### config.mk
export PLATFORM = ihp-sg13g2
export DESIGN_NAME = uu_wb_arbiter
export DESIGN_NICKNAME = d
export VERILOG_FILES = /design/src/rtl/uu_wb_arbiter_pkg.sv /design/src/rtl/uu_wb_arbiter_rr_priority_picker.sv /design/src/rtl/uu_wb_arbiter.sv
export SDC_FILE = /design/constraint.sdc
export NUM_CORES = 1
export LEC_CHECK = 0
export BUFFER_PORTS_ARGS = -buffer_cell sg13g2_buf_1
export CORE_MARGIN = 20
export CORE_UTILIZATION = 50
export DETAILED_ROUTE_END_ITERATION = 8
export PLACE_DENSITY = 0.72
export SETUP_SLACK_MARGIN = 0.5
export SYNTH_ARGS = -nofsm -noshare
export SYNTH_HDL_FRONTEND = slang
export SYNTH_SLANG_ARGS = --single-unit
### constraint.sdc
create_clock -name clk -period 2.77 [get_ports clk]
set_input_delay 0.1385 -clock clk [delete_from_list [all_inputs] [get_ports clk]]
set_output_delay 0.1385 -clock clk [all_outputs]
set_load 0.02 [all_outputs]
### src/rtl/uu_wb_arbiter_pkg.sv
// rtl/uu_wb_arbiter_pkg.sv - shared types and defaults for the writeback arbiter
// Contents: default parameter values, unit-index type, registered slot payload.
package uu_wb_arbiter_pkg;

   localparam int NUM_UNITS_DEF = 9;
   localparam int RD_W_DEF      = 5;
   localparam int ID_W_DEF      = 4;

   typedef logic [ID_W_DEF-1:0] unit_idx_t;

   // Slot fields are sized to the defaults; RD_W and ID_W must not exceed them.
   typedef struct packed {
      logic [RD_W_DEF-1:0] rd;
      logic                fp;
      unit_idx_t           unit;
   } wb_slot_t;

endpackage

### src/rtl/uu_wb_arbiter_rr_priority_picker.sv
// rtl/uu_wb_arbiter_rr_priority_picker.sv - round-robin first-set picker
// Ports: req (request vector), ptr (search start) -> gnt (one-hot),
//        gnt_idx (index of gnt), gnt_valid (any request present).
module rr_priority_picker
   import uu_wb_arbiter_pkg::*;
#(
   parameter int N  = NUM_UNITS_DEF,
   parameter int IW = ID_W_DEF
) (
   input  logic [N-1:0]  req,
   input  logic [IW-1:0] ptr,
   output logic [N-1:0]  gnt,
   output logic [IW-1:0] gnt_idx,
   output logic          gnt_valid
);

   localparam int SW = IW + 1;

   logic [SW-1:0] pos;
   logic [IW-1:0] idx;

   // Walk N positions starting at ptr; the extra bit lets ptr+k exceed N-1
   // before a single subtraction folds it back into range.
   always_comb begin
      gnt       = '0;
      gnt_idx   = '0;
      gnt_valid = 1'b0;
      pos       = '0;
      idx       = '0;
      for (int k = 0; k < N; k++) begin
         pos = {1'b0, ptr} + SW'(k);
         if (pos >= SW'(N)) begin
            pos = pos - SW'(N);
         end
         idx = pos[IW-1:0];
         if (!gnt_valid && req[idx]) begin
            gnt_valid = 1'b1;
            gnt[idx]  = 1'b1;
            gnt_idx   = idx;
         end
      end
   end

endmodule

### src/rtl/uu_wb_arbiter.sv
// rtl/uu_wb_arbiter.sv - round-robin arbiter for a shared registered writeback slot
// Ports: clk, reset (sync, active-high); unit_done/unit_rd/unit_fp/clear_rd per unit;
//        mem_stall, debug_on; unit_ack (comb pop); wb_valid/wb_rd/wb_fp/wb_unit
//        (registered slot); contention (more than one eligible requester).
module uu_wb_arbiter
   import uu_wb_arbiter_pkg::*;
#(
   parameter int NUM_UNITS = NUM_UNITS_DEF,
   parameter int RD_W      = RD_W_DEF,
   parameter int ID_W      = ID_W_DEF
) (
   input  logic                      clk,
   input  logic                      reset,
   input  logic [NUM_UNITS-1:0]      unit_done,
   input  logic [RD_W*NUM_UNITS-1:0] unit_rd,
   input  logic [NUM_UNITS-1:0]      unit_fp,
   input  logic [NUM_UNITS-1:0]      clear_rd,
   input  logic                      mem_stall,
   input  logic                      debug_on,
   output logic [NUM_UNITS-1:0]      unit_ack,
   output logic                      wb_valid,
   output logic [RD_W-1:0]           wb_rd,
   output logic                      wb_fp,
   output logic [ID_W-1:0]           wb_unit,
   output logic                      contention
);

   logic            wb_valid_q, wb_valid_d;
   wb_slot_t        slot_q, slot_d;
   logic [ID_W-1:0] ptr_q, ptr_d;

   logic [NUM_UNITS-1:0] eligible;
   logic [NUM_UNITS-1:0] discard;
   logic [NUM_UNITS-1:0] pick_gnt;
   logic [NUM_UNITS-1:0] grant;
   logic [ID_W-1:0]      pick_idx;
   logic                 pick_valid;
   logic                 can_load;
   logic [RD_W-1:0]      rd_sel;
   logic                 fp_sel;

   // A clear on a done unit wins over a grant: it is discarded, never eligible.
   assign eligible = unit_done & ~clear_rd & {NUM_UNITS{~debug_on}};
   assign discard  = unit_done &  clear_rd & {NUM_UNITS{~debug_on}};
   assign can_load = ~mem_stall | ~wb_valid_q;
   assign grant    = can_load ? pick_gnt : '0;

   // Acks are suppressed during reset so nothing is popped while state clears.
   assign unit_ack   = reset ? '0 : (grant | discard);
   assign contention = ($countones(eligible) > 1);

   rr_priority_picker #(
      .N  (NUM_UNITS),
      .IW (ID_W)
   ) u_picker (
      .req       (eligible),
      .ptr       (ptr_q),
      .gnt       (pick_gnt),
      .gnt_idx   (pick_idx),
      .gnt_valid (pick_valid)
   );

   // Payload mux driven by the one-hot grant.
   always_comb begin
      rd_sel = '0;
      fp_sel = 1'b0;
      for (int i = 0; i < NUM_UNITS; i++) begin
         if (pick_gnt[i]) begin
            rd_sel = unit_rd[i*RD_W +: RD_W];
            fp_sel = unit_fp[i];
         end
      end
   end

   always_comb begin
      wb_valid_d = wb_valid_q;
      slot_d     = slot_q;
      ptr_d      = ptr_q;
      if (can_load) begin
         // Nothing eligible drains the slot; payload is left as it was.
         wb_valid_d = pick_valid;
         if (pick_valid) begin
            slot_d.rd   = RD_W_DEF'(rd_sel);
            slot_d.fp   = fp_sel;
            slot_d.unit = ID_W_DEF'(pick_idx);
            if (pick_idx == ID_W'(NUM_UNITS - 1)) begin
               ptr_d = '0;
            end else begin
               ptr_d = pick_idx + ID_W'(1);
            end
         end
      end
   end

   always_ff @(posedge clk) begin
      if (reset) begin
         wb_valid_q <= 1'b0;
         slot_q     <= '0;
         ptr_q      <= '0;
      end else begin
         wb_valid_q <= wb_valid_d;
         slot_q     <= slot_d;
         ptr_q      <= ptr_d;
      end
   end

   assign wb_valid = wb_valid_q;
   assign wb_rd    = slot_q.rd[RD_W-1:0];
   assign wb_fp    = slot_q.fp;
   assign wb_unit  = slot_q.unit[ID_W-1:0];

endmodule

# Yosys cells after proc, flatten, opt, wreduce, memory -nomap -nowiden
# Cells that the tools add are included.
totals:
  output_inout_bits: 21
  in_bits: 76
  register_bits: 15
  wordCells: 197
classes:
  n_eq_ne: 1
  magnitude_cmp: 28
  n_bitwise: 18
  n_addsub: 26
  reduce_logical: 26
  n_mux: 93
op_table:
  columns: ["operator", "count"]
  rows:
  - ["two-way mux 9 bit", 11]
  - ["bitwise OR 9 bit", 9]
  - ["two-way mux 4 bit", 19]
  - ["less-than comparator 4 x 5 -> 1 bit, second input constant", 9]
  - ["two-way mux 5 bit", 9]
  - ["greater-or-equal comparator 5 x 4 -> 1 bit, second input constant", 8]
  - ["bitwise AND 9 bit", 4]
  - ["binary-select mux 1 bit (select 4 bit)", 9]
  - ["demux 1 bit (select 4 bit)", 9]
  - ["greater-or-equal comparator 4 x 1 -> 1 bit, second input constant", 9]
  - ["two-way mux 1 bit", 36]
  - ["subtractor 4 bit, second input constant", 9]
  - ["adder 4 x 3 -> 5 bit, second input constant", 4]
  - ["logical AND 1 bit", 17]
  - ["adder 4 x 2 -> 5 bit, second input constant", 2]
  - ["NOT 9 bit", 1]
  - ["adder 1 x 1 -> 2 bit", 4]
  - ["logical NOT 1 bit", 8]
  - ["adder 2 x 2 -> 3 bit", 2]
  - ["adder 4 x 1 -> 5 bit", 1]
  - ["adder 4 x 1 -> 5 bit, second input constant", 1]
  - ["adder 4 x 4 -> 5 bit, second input constant", 1]
  - ["> comparator 5 x 1 -> 1 bit, second input constant", 1]
  - ["adder 3 x 3 -> 4 bit", 1]
  - ["6 further kinds", 8]

# Depth between registers and ports, before layout
# Gate-level depths: netlist (run 1).
logic_depth:
  word_depth: 39
  mapped_depth: 18
  mapped_depth_nobuf: 12

# Modules after synthesis
# Synthesis (run 1) repeated with hierarchy kept, for this count alone.
unflattened:
  cells_unflattened: 743
  hier_area_um2: 7843.3
by_module_without_submodules:
  columns: ["mod", "cells_per_inst", "area_per_inst_um2", "instances"]
  rows:
  - ["rr_priority_picker", 503, 5044.0, 1]
  - ["uu_wb_arbiter", 240, 2799.3, 1]

# Worst setup path after synthesis (run 1)
# No wires, ideal clock.
synth_timing:
  path_type: "reg2out"
  start: "register ptr_q[1]"
  end: "output port unit_ack[7]"
  stages_incl_launch_ff: 16
  path_buffers: 4
  path_slack_ns: 0.588
  arrival_time_ns: 2.043
  required_ns: 2.632
  path_cell_list: "dfrbpq_1 buf_8 nor2b_2 buf_8 a22oi_1 o21ai_1 or4_1 a21oi_2 nand4_1 nor4_2 buf_8 a22oi_1 nand3_1 buf_1 nand2_1 a21oi_1"
synth_via:
  elab_chain_cells: 32
  word_cells_on_any_way: 142
  cone_classes: "add/sub (17); order compare (27); mux (64); bitwise (9); reduce/logical (25)"
synth_lines:
  columns: ["element", "line_no", "text"]
  rows:
  - ["from (decl)", "uu_wb_arbiter.sv:30", "logic [ID_W-1:0] ptr_q, ptr_d;"]
  - ["from (signal assigned)", "uu_wb_arbiter.sv:103", "ptr_q <= ptr_d;"]
  - ["parallel branches: the longest is 28 deep, another holds adder 4 x 1 -> 5 bit", null, null]
  - ["two-way mux 9 bit (*)", "uu_wb_arbiter_rr_priority_picker.sv:36", "if (!gnt_valid && req[idx]) begin"]
  - ["two-way mux 9 bit (*)", "uu_wb_arbiter.sv:46", "assign grant = can_load ? pick_gnt : '0;"]
  - ["bitwise OR 9 bit (*)", "uu_wb_arbiter.sv:49", "assign unit_ack = reset ? '0 : (grant | discard);"]
  - ["two-way mux 9 bit (*)", "uu_wb_arbiter.sv:49", null]
  - ["to (decl)", "uu_wb_arbiter.sv:20", "output logic [NUM_UNITS-1:0] unit_ack,"]
# Mark *: on every way between the ends. The select of a mux whose other input is x is not followed.

# Worst setup path after layout (run 1)
layout_timing:
  start: "register ptr_q[3]"
  end: "register slot_q (netlist bit wb_fp)"
layout_via:
  elab_chain_cells: 38
  word_cells_on_any_way: 150
  cone_classes: "add/sub (17); order compare (27); mux (72); bitwise (8); reduce/logical (26)"
layout_lines:
  columns: ["element", "line_no", "text"]
  rows:
  - ["parallel branches: the longest is 38 deep, another holds adder 4 x 1 -> 5 bit", null, null]
  - ["to (signal assigned)", "uu_wb_arbiter.sv:102", "slot_q <= slot_d;"]
  - ["to (decl)", "uu_wb_arbiter.sv:29", "wb_slot_t slot_q, slot_d;"]
# Parallel ways; which one is timed is not known. The select of a mux whose other input is x is not followed.
# A chain may end at the register's enable or synchronous reset.

==> run_results.csv, run 1 <==
group,metric,value,unit
run_status,status,"complete, but fails checks",
run_status,failed_checks,"negative setup slack",
global_routing,grt_use_metal2,35.4,%
routing,drt_iter0_markers,1440,
setup_path,path_class,"register to register",
synth,yosysSeqAreaShare,9.66,%
clocking,clock_latency,0.19,ns
setup_path,worst-path-buf-inv,10,
sta,fanout_violations,0,
routing,drt-wirelength-per-cell,32.7,um
setup_path,crit_family,"buffers and inverters",
setup_path,cpPeakStageDelay,0.24,ns
synth,netlist_top_cells_area,"dfrbpq_1 9.7%, a22oi_1 9.6%, a21oi_1 8.3%",
clocking,cts_tree,"done",
clocking,cts_sinks,15,
global_routing,grt_use_metal3,21.9,%
min_path,whs_path_depth,2,
setup_path,slowest_stage,"dfrbpq_2",
placed_design,place_congestion,0.637,
global_routing,use_metal4,3.83,%
routing,drt-total-wl,32900,um
finish,area_delta_synth_final,34.7,%
setup_path,cp-start-kind,"register",
power_and_ir_drop,p_leak,334,nW
setup_path,endpoint_kind,"register",
synth,synth_top_area_share,9.66,%
global_routing,grt_busiest_layer,"Metal2",
job,drv_cap,0,
synth,synthFlopType,"dfrbpq_1",
finish,stdcell_count,1006,
routing,vias,7894,
clocking,root_buffer,"buf_4",
power_and_ir_drop,ir_drop,12.4,mV
global_routing,grt_pass1_wl,45100,um
synth,yosysTopAreaCell,"dfrbpq_1",
global_routing,grt_max_degree,9,
setup_path,path_depth,22,
sta,setup_viol,7,
floorplanning,core_area,0.0144,mm^2
synth,synth_area,0.00761,mm^2
clocking,numCtsBuffers,5,
synth,synth_most_common_cell,"nand2_1",
floorplanning,die-area,0.0267,mm^2
setup_path,cp.arrival,2.86,ns
clocking,clk_transition_reported_paths,0.04,ns
finish,fillers,701,
floorplanning,dieWidth,163,um
sta,timing.final.ws_setup,-0.0415,ns
global_routing,grt.overflow.total,0,
placed_design,dp_hpwl,22600,um
routing,viasPerCell,7.85,
routing,ant_nets,0,
synth,synth_cells,716,
placed_design,placed_cells,881,
setup_path,r2r_cells,22,
clocking,cts_buffer_depth,2,
synth,ys_types,40,
power_and_ir_drop,finalPower,6.17,mW
finish,utilization,71.2,%
placed_design,port_buffers,96,
placed_design,dp_slack,0.0276,ns
clocking,cts-htree-levels,2,
finish,num-nets-final,1083,
global_routing,antenna_found_initial,0,
sta,max-slew-margin-rel,85.0,%
sta,period_share,101,%
routing,drcViolationCount,0,
sta,rsz0062_at_grt,"yes",
sta,fmax,356,MHz
synth,ys_top_cells_by_count,"76 x nand2_1, 71 x nor2_1, 70 x a21oi_1, 70 x o21ai_1, 67 x a22oi_1",
synth,synth_warnings,1,
floorplanning,die-height,163,um
finish,final_area,0.0103,mm^2
floorplanning,taps,0,
setup_path,required,2.82,ns
setup_path,cp_cell_sequence,"buf_8 -> nor2b_2 -> a22oi_1 -> buf_2 -> nand3_1 -> o21ai_1 -> or3_1 -> nand4_1 -> buf_1 -> buf_2 -> buf_2 -> nor3_2 -> buf_2 -> buf_1 -> nand3_1 -> nand3b_1 -> buf_4 -> buf_1 -> buf_8 -> a22oi_1 -> and4_1 -> a221oi_1",
sta,worstMarginPinSlew,0.376,ns
sta,skew,0.00848,ns
floorplanning,rows,31,
clocking,holdBufCountCts,0,
floorplanning,pin_count,97,
synth,ys_ff_latch,15,
sta,slew_viol_final,0,
finish,drive_gt1_share,16.6,%
synth,syn_avg_cell_area,10.6,um^2
power_and_ir_drop,power_density,601,mW/mm^2
sta,hold_ws,0.165,ns
sta,tns,-0.179,ns
setup_path,crit_path_max_fanout,5,
global_routing,grt_use_total,14.9,%
min_path,hold_path_class,"input port to register",
global_routing,grt_pass1_vias,6593,
sta,period_needed,2.81,ns
routing,dr.pass1.iters,7,
placed_design,dpl_cell_area,0.00861,mm^2
sta,hold_viol_final,0,
setup_path,cpMostUsedCell,"buf_2",
floorplanning,start_util,52.9,%
finish,antenna_cells,0,
-- cell usage in the layout (no fill, tap or decap), types with 15 or more instances in the layout --
master	n
a221oi_1	38
buf_2	53
nor2_1	63
o21ai_1	70
buf_8	25
nand2_1	68
a21oi_1	63
nand4_1	23
nor2b_1	20
buf_1	255
tiehi	15
nand3_1	34
buf_4	20
nand2b_1	15
a22oi_1	67
-- logic make-up after synthesis --
kind of cell / Yosys count / synth area share [%]
xor gates and xnor gates: 7 / 1.34
AOI/OAI and AO/OA: 258 / 35.7
buffers and inverters: 96 / 12.8
and+or+nand+nor: 336 / 39.5
muxes: 3 / 0.977
DFF: 15 / 9.66
other: 1 / 0.0954
-- cell type report --
class	instances	area [um^2]	area share, %
Inverter	18	112	1.10
Clock buffer	5	72.6	0.708
Tie cell	15	109	1.06
Timing Repair Buffer	348	3140	30.6
Multi-Input combinational cell	604	6080	59.2
Clock inverter	1	5.44	0.0531
Sequential cell	15	742	7.24
-- worst paths after layout --
path,to,from,slack [ns]
worst max-delay path,wb_fp$_SDFFE_PP0P_,ptr_q[3]$_SDFFE_PP0P_,-0.04
worst min-delay path,wb_unit[3]$_SDFFE_PP0P_,reset,0.17
worst max register to register,wb_fp$_SDFFE_PP0P_,ptr_q[3]$_SDFFE_PP0P_,-0.04
worst min register to register,wb_unit[3]$_SDFFE_PP0P_,wb_unit[3]$_SDFFE_PP0P_,0.31
-- power breakdown --
| group | switching (mW) | internal, mW |
|---|---|---|
| Sequential | 0.0531 | 0.427 |
| Clock | 0.0630 | 0.0674 |
| Combinational | 3.17 | 2.39 |
-- routing by layer --
metal,wire length [um],share of wire [%],up-vias
Metal1,-,-,3196
Metal2,11500,35,3392
Metal3,13200,40,1166
Metal4,7320,22,140
Metal5,838,2.5,-
-- repair_timing --
action | CTS | global route
pin swaps | 37 | 43
setup buffers | 78 | 41
setup endpoints to repair | 23 | 23
resized for setup | 68 | 66
-- state kept, by name (all words and copies together), names as in the netlist --
register,count
wb_fp,1
wb_unit,4
ptr_q,4
wb_rd,5
wb_valid,1
-- worst reg2reg max path, stage by stage (launching register included) --
cell      delay [ns]
dfrbpq_2        0.24
buf_8           0.10
nor2b_2         0.09
a22oi_1         0.20
buf_2           0.15
nand3_1         0.09
o21ai_1         0.09
or3_1           0.15
nand4_1         0.20
buf_1           0.12
buf_2           0.08
buf_2           0.09
nor3_2          0.08
buf_2           0.13
buf_1           0.08
nand3_1         0.10
nand3b_1        0.11
buf_4           0.14
buf_1           0.09
buf_8           0.08
a22oi_1         0.07
and4_1          0.10
a221oi_1        0.11
(Power assumes the default switching activity.)
==> run 2, diff against run 1 <==
--- a/config.mk
+++ b/config.mk
@@ -5,7 +5,7 @@
 export SDC_FILE = /design/constraint.sdc
 export NUM_CORES = 1
 export LEC_CHECK = 0
-export BUFFER_PORTS_ARGS = -buffer_cell sg13g2_buf_1
+export BUFFER_PORTS_ARGS = -buffer_cell sg13g2_buf_2
 export CORE_MARGIN = 20
 export CORE_UTILIZATION = 50
 export DETAILED_ROUTE_END_ITERATION = 8
==> run 2 against run 1 <==
Effect of this change: the flow now finishes without violations; count of clock-buffer cells in the layout is the same; via count grew 4.9%; wire length grew 7.2%; cell count grew 3.6%; clock power is essentially flat; register-to-register slack gained 0.07 ns; largest power group unchanged; maximum frequency grew 2.7%; setup slack gained 0.074 ns.
==> run_results.csv, run 2 (synthesized netlist as in run 1, its figures left out) <==
group,metric,value,unit
routing,viasPerCell,7.95,
clocking,cts_buffer_depth,2,
power_and_ir_drop,finalPower,6.53,mW
min_path,hold_path_class,"input port to register",
finish,drive_gt1_share,25.8,%
sta,slew_viol_final,0,
placed_design,port_buffers,96,
global_routing,grt_use_total,15.3,%
setup_path,r2r_cells,22,
clocking,clk_transition_reported_paths,0.05,ns
sta,worstMarginPinSlew,0.384,ns
routing,ant_nets,0,
finish,final_common_cell,"buf_1",
clocking,clock_latency,0.19,ns
finish,final_area,0.0108,mm^2
sta,setup_viol,0,
finish,largest_reg_flops,5,
min_path,hold_end,"wb_rd[4]$_SDFFE_PP0P_",
finish,antenna_cells,0,
setup_path,cpPeakStageDelay,0.28,ns
floorplanning,dieWidth,163,um
global_routing,grt_pass1_vias,6738,
setup_path,path_class,"register to register",
routing,drt_iter0_markers,1441,
setup_path,endpoint_kind,"register",
clocking,cts_sinks,15,
global_routing,grt_pass1_wl,46400,um
sta,hold_ws,0.118,ns
placed_design,placed_cells,873,
finish,regArea,742,um^2
global_routing,grt_max_degree,9,
min_path,whs_path_depth,2,
placed_design,place_congestion,0.643,
sta,period_needed,2.74,ns
sta,period_share,98.8,%
routing,dr.pass1.iters,7,
finish,stdcell_count,1042,
setup_path,crit_path_max_fanout,5,
floorplanning,start_util,52.9,%
placed_design,dp_hpwl,23000,um
power_and_ir_drop,ir_drop,13.7,mV
clocking,numCtsBuffers,5,
placed_design,dpl_cell_area,0.00870,mm^2
routing,drcViolationCount,0,
clocking,cts_tree,"done",
floorplanning,rows,31,
routing,drt-wirelength-per-cell,33.8,um
power_and_ir_drop,power_density,602,mW/mm^2
run_status,status,"finished clean",
setup_path,timing.rr.start,"ptr_q[3]$_SDFFE_PP0P_",
setup_path,worst-path-buf-inv,10,
setup_path,path_depth,22,
setup_path,reg2reg_slack,0.03,ns
finish,layout_common_cells,"195 x buf_1, 143 x buf_2, 70 x o21ai_1",
finish,multiInputGateArea,0.00611,mm^2
sta,skew,0.0133,ns
setup_path,cp.arrival,2.80,ns
sta,fmax,365,MHz
sta,rsz0062_at_grt,"yes",
sta,max-slew-margin-rel,84.7,%
finish,area_delta_synth_final,42.5,%
sta,hold_viol_final,0,
setup_path,cp-start-kind,"register",
routing,drt-total-wl,35200,um
floorplanning,die-area,0.0267,mm^2
finish,num-nets-final,1119,
job,drv_cap,0,
setup_path,crit_family,"buffers and inverters",
clocking,holdBufCountCts,0,
routing,vias,8282,
power_and_ir_drop,p_leak,322,nW
min_path,min_from,"reset",
global_routing,antenna_found_initial,0,
floorplanning,die-height,163,um
floorplanning,pin_count,97,
clocking,root_buffer,"buf_4",
finish,fillers,597,
setup_path,slowest_stage,"a221oi_1",
sta,fanout_violations,0,
clocking,cts-htree-levels,2,
setup_path,r2r_end,"wb_rd[2]$_SDFFE_PP0P_",
floorplanning,core_area,0.0144,mm^2
setup_path,cpMostUsedCell,"buf_1",
setup_path,required,2.83,ns
setup_path,cp_cell_sequence,"buf_8 -> buf_2 -> nand2_2 -> buf_8 -> a21oi_2 -> o21ai_1 -> a221oi_1 -> buf_1 -> buf_1 -> buf_1 -> buf_1 -> buf_1 -> buf_1 -> nor4_2 -> nand2b_1 -> a21oi_1 -> a221oi_1 -> nand2_2 -> buf_8 -> a22oi_1 -> and4_1 -> a221oi_1",
global_routing,grt.overflow.total,0,
floorplanning,taps,0,
-- run 2: cell types whose count changed in the layout (fill, tap and decap cells not counted), moves of 3 or more --
cell	delta
buf_2	+90
buf_1	-60
nand2b_1	-3
inv_2	-3
nand2b_2	+3
buf_8	+5
or2_1	-3
or2_2	+3
-- run 2: through the flow --
step	setup TNS, ns	worst slack (ns)	utilization (%)
3_3_place_gp	0	0.107	60.4
5_1_grt	-0.0190	-0.0132	75.3
4_1_cts	0	0.297	69.0
3_5_place_dp	0	0.0813	60.4
2_1_floorplan	0	0.588	-
6_report	0	0.0322	75.3
-- run 2: report_power, final --
part           internal [mW]  switching (mW)  total [mW]
logic                   2.58            3.35        5.93
registers              0.426          0.0393       0.465
clock network         0.0675          0.0665       0.134
-- run 2: layout make-up --
cell class,instances,area share [%]
inverter,18,1.20
tie,15,1.00
multi-input combinational,604,56.3
clock buffer,5,0.669
timing repair buffer,384,34.0
sequential,15,6.84
clock inverter,1,0.0502
-- run 2: layer usage --
metal | GRT usage (%) | routed length [um] | vias up
Metal5 | 0.134 | 1050 | -
Metal4 | 3.07 | 8130 | 187
Metal3 | 23.4 | 14100 | 1309
Metal2 | 36.2 | 12000 | 3512
Metal1 | - | - | 3274
-- run 2: timing repair --
action / in CTS / in global routing
gates resized for setup: 78 / 84
pin swaps: 58 / 75
setup buffers: 109 / 54
setup endpoints to repair: 23 / 23
-- run 2: how the worst max path moves through the flow --
stage	slack [ns]	from	endpoint
floorplan	0.59	ptr_q[1]$_SDFFE_PP0P_	unit_ack[7]
global placement	0.11	unit_done[4]	wb_rd[2]$_SDFFE_PP0P_
detailed placement	0.08	ptr_q[3]$_SDFFE_PP0P_	wb_rd[2]$_SDFFE_PP0P_
CTS	0.30	ptr_q[3]$_SDFFE_PP0P_	unit_ack[5]
global route	-0.01	ptr_q[3]$_SDFFE_PP0P_	unit_ack[2]
finish	0.03	ptr_q[3]$_SDFFE_PP0P_	wb_rd[2]$_SDFFE_PP0P_
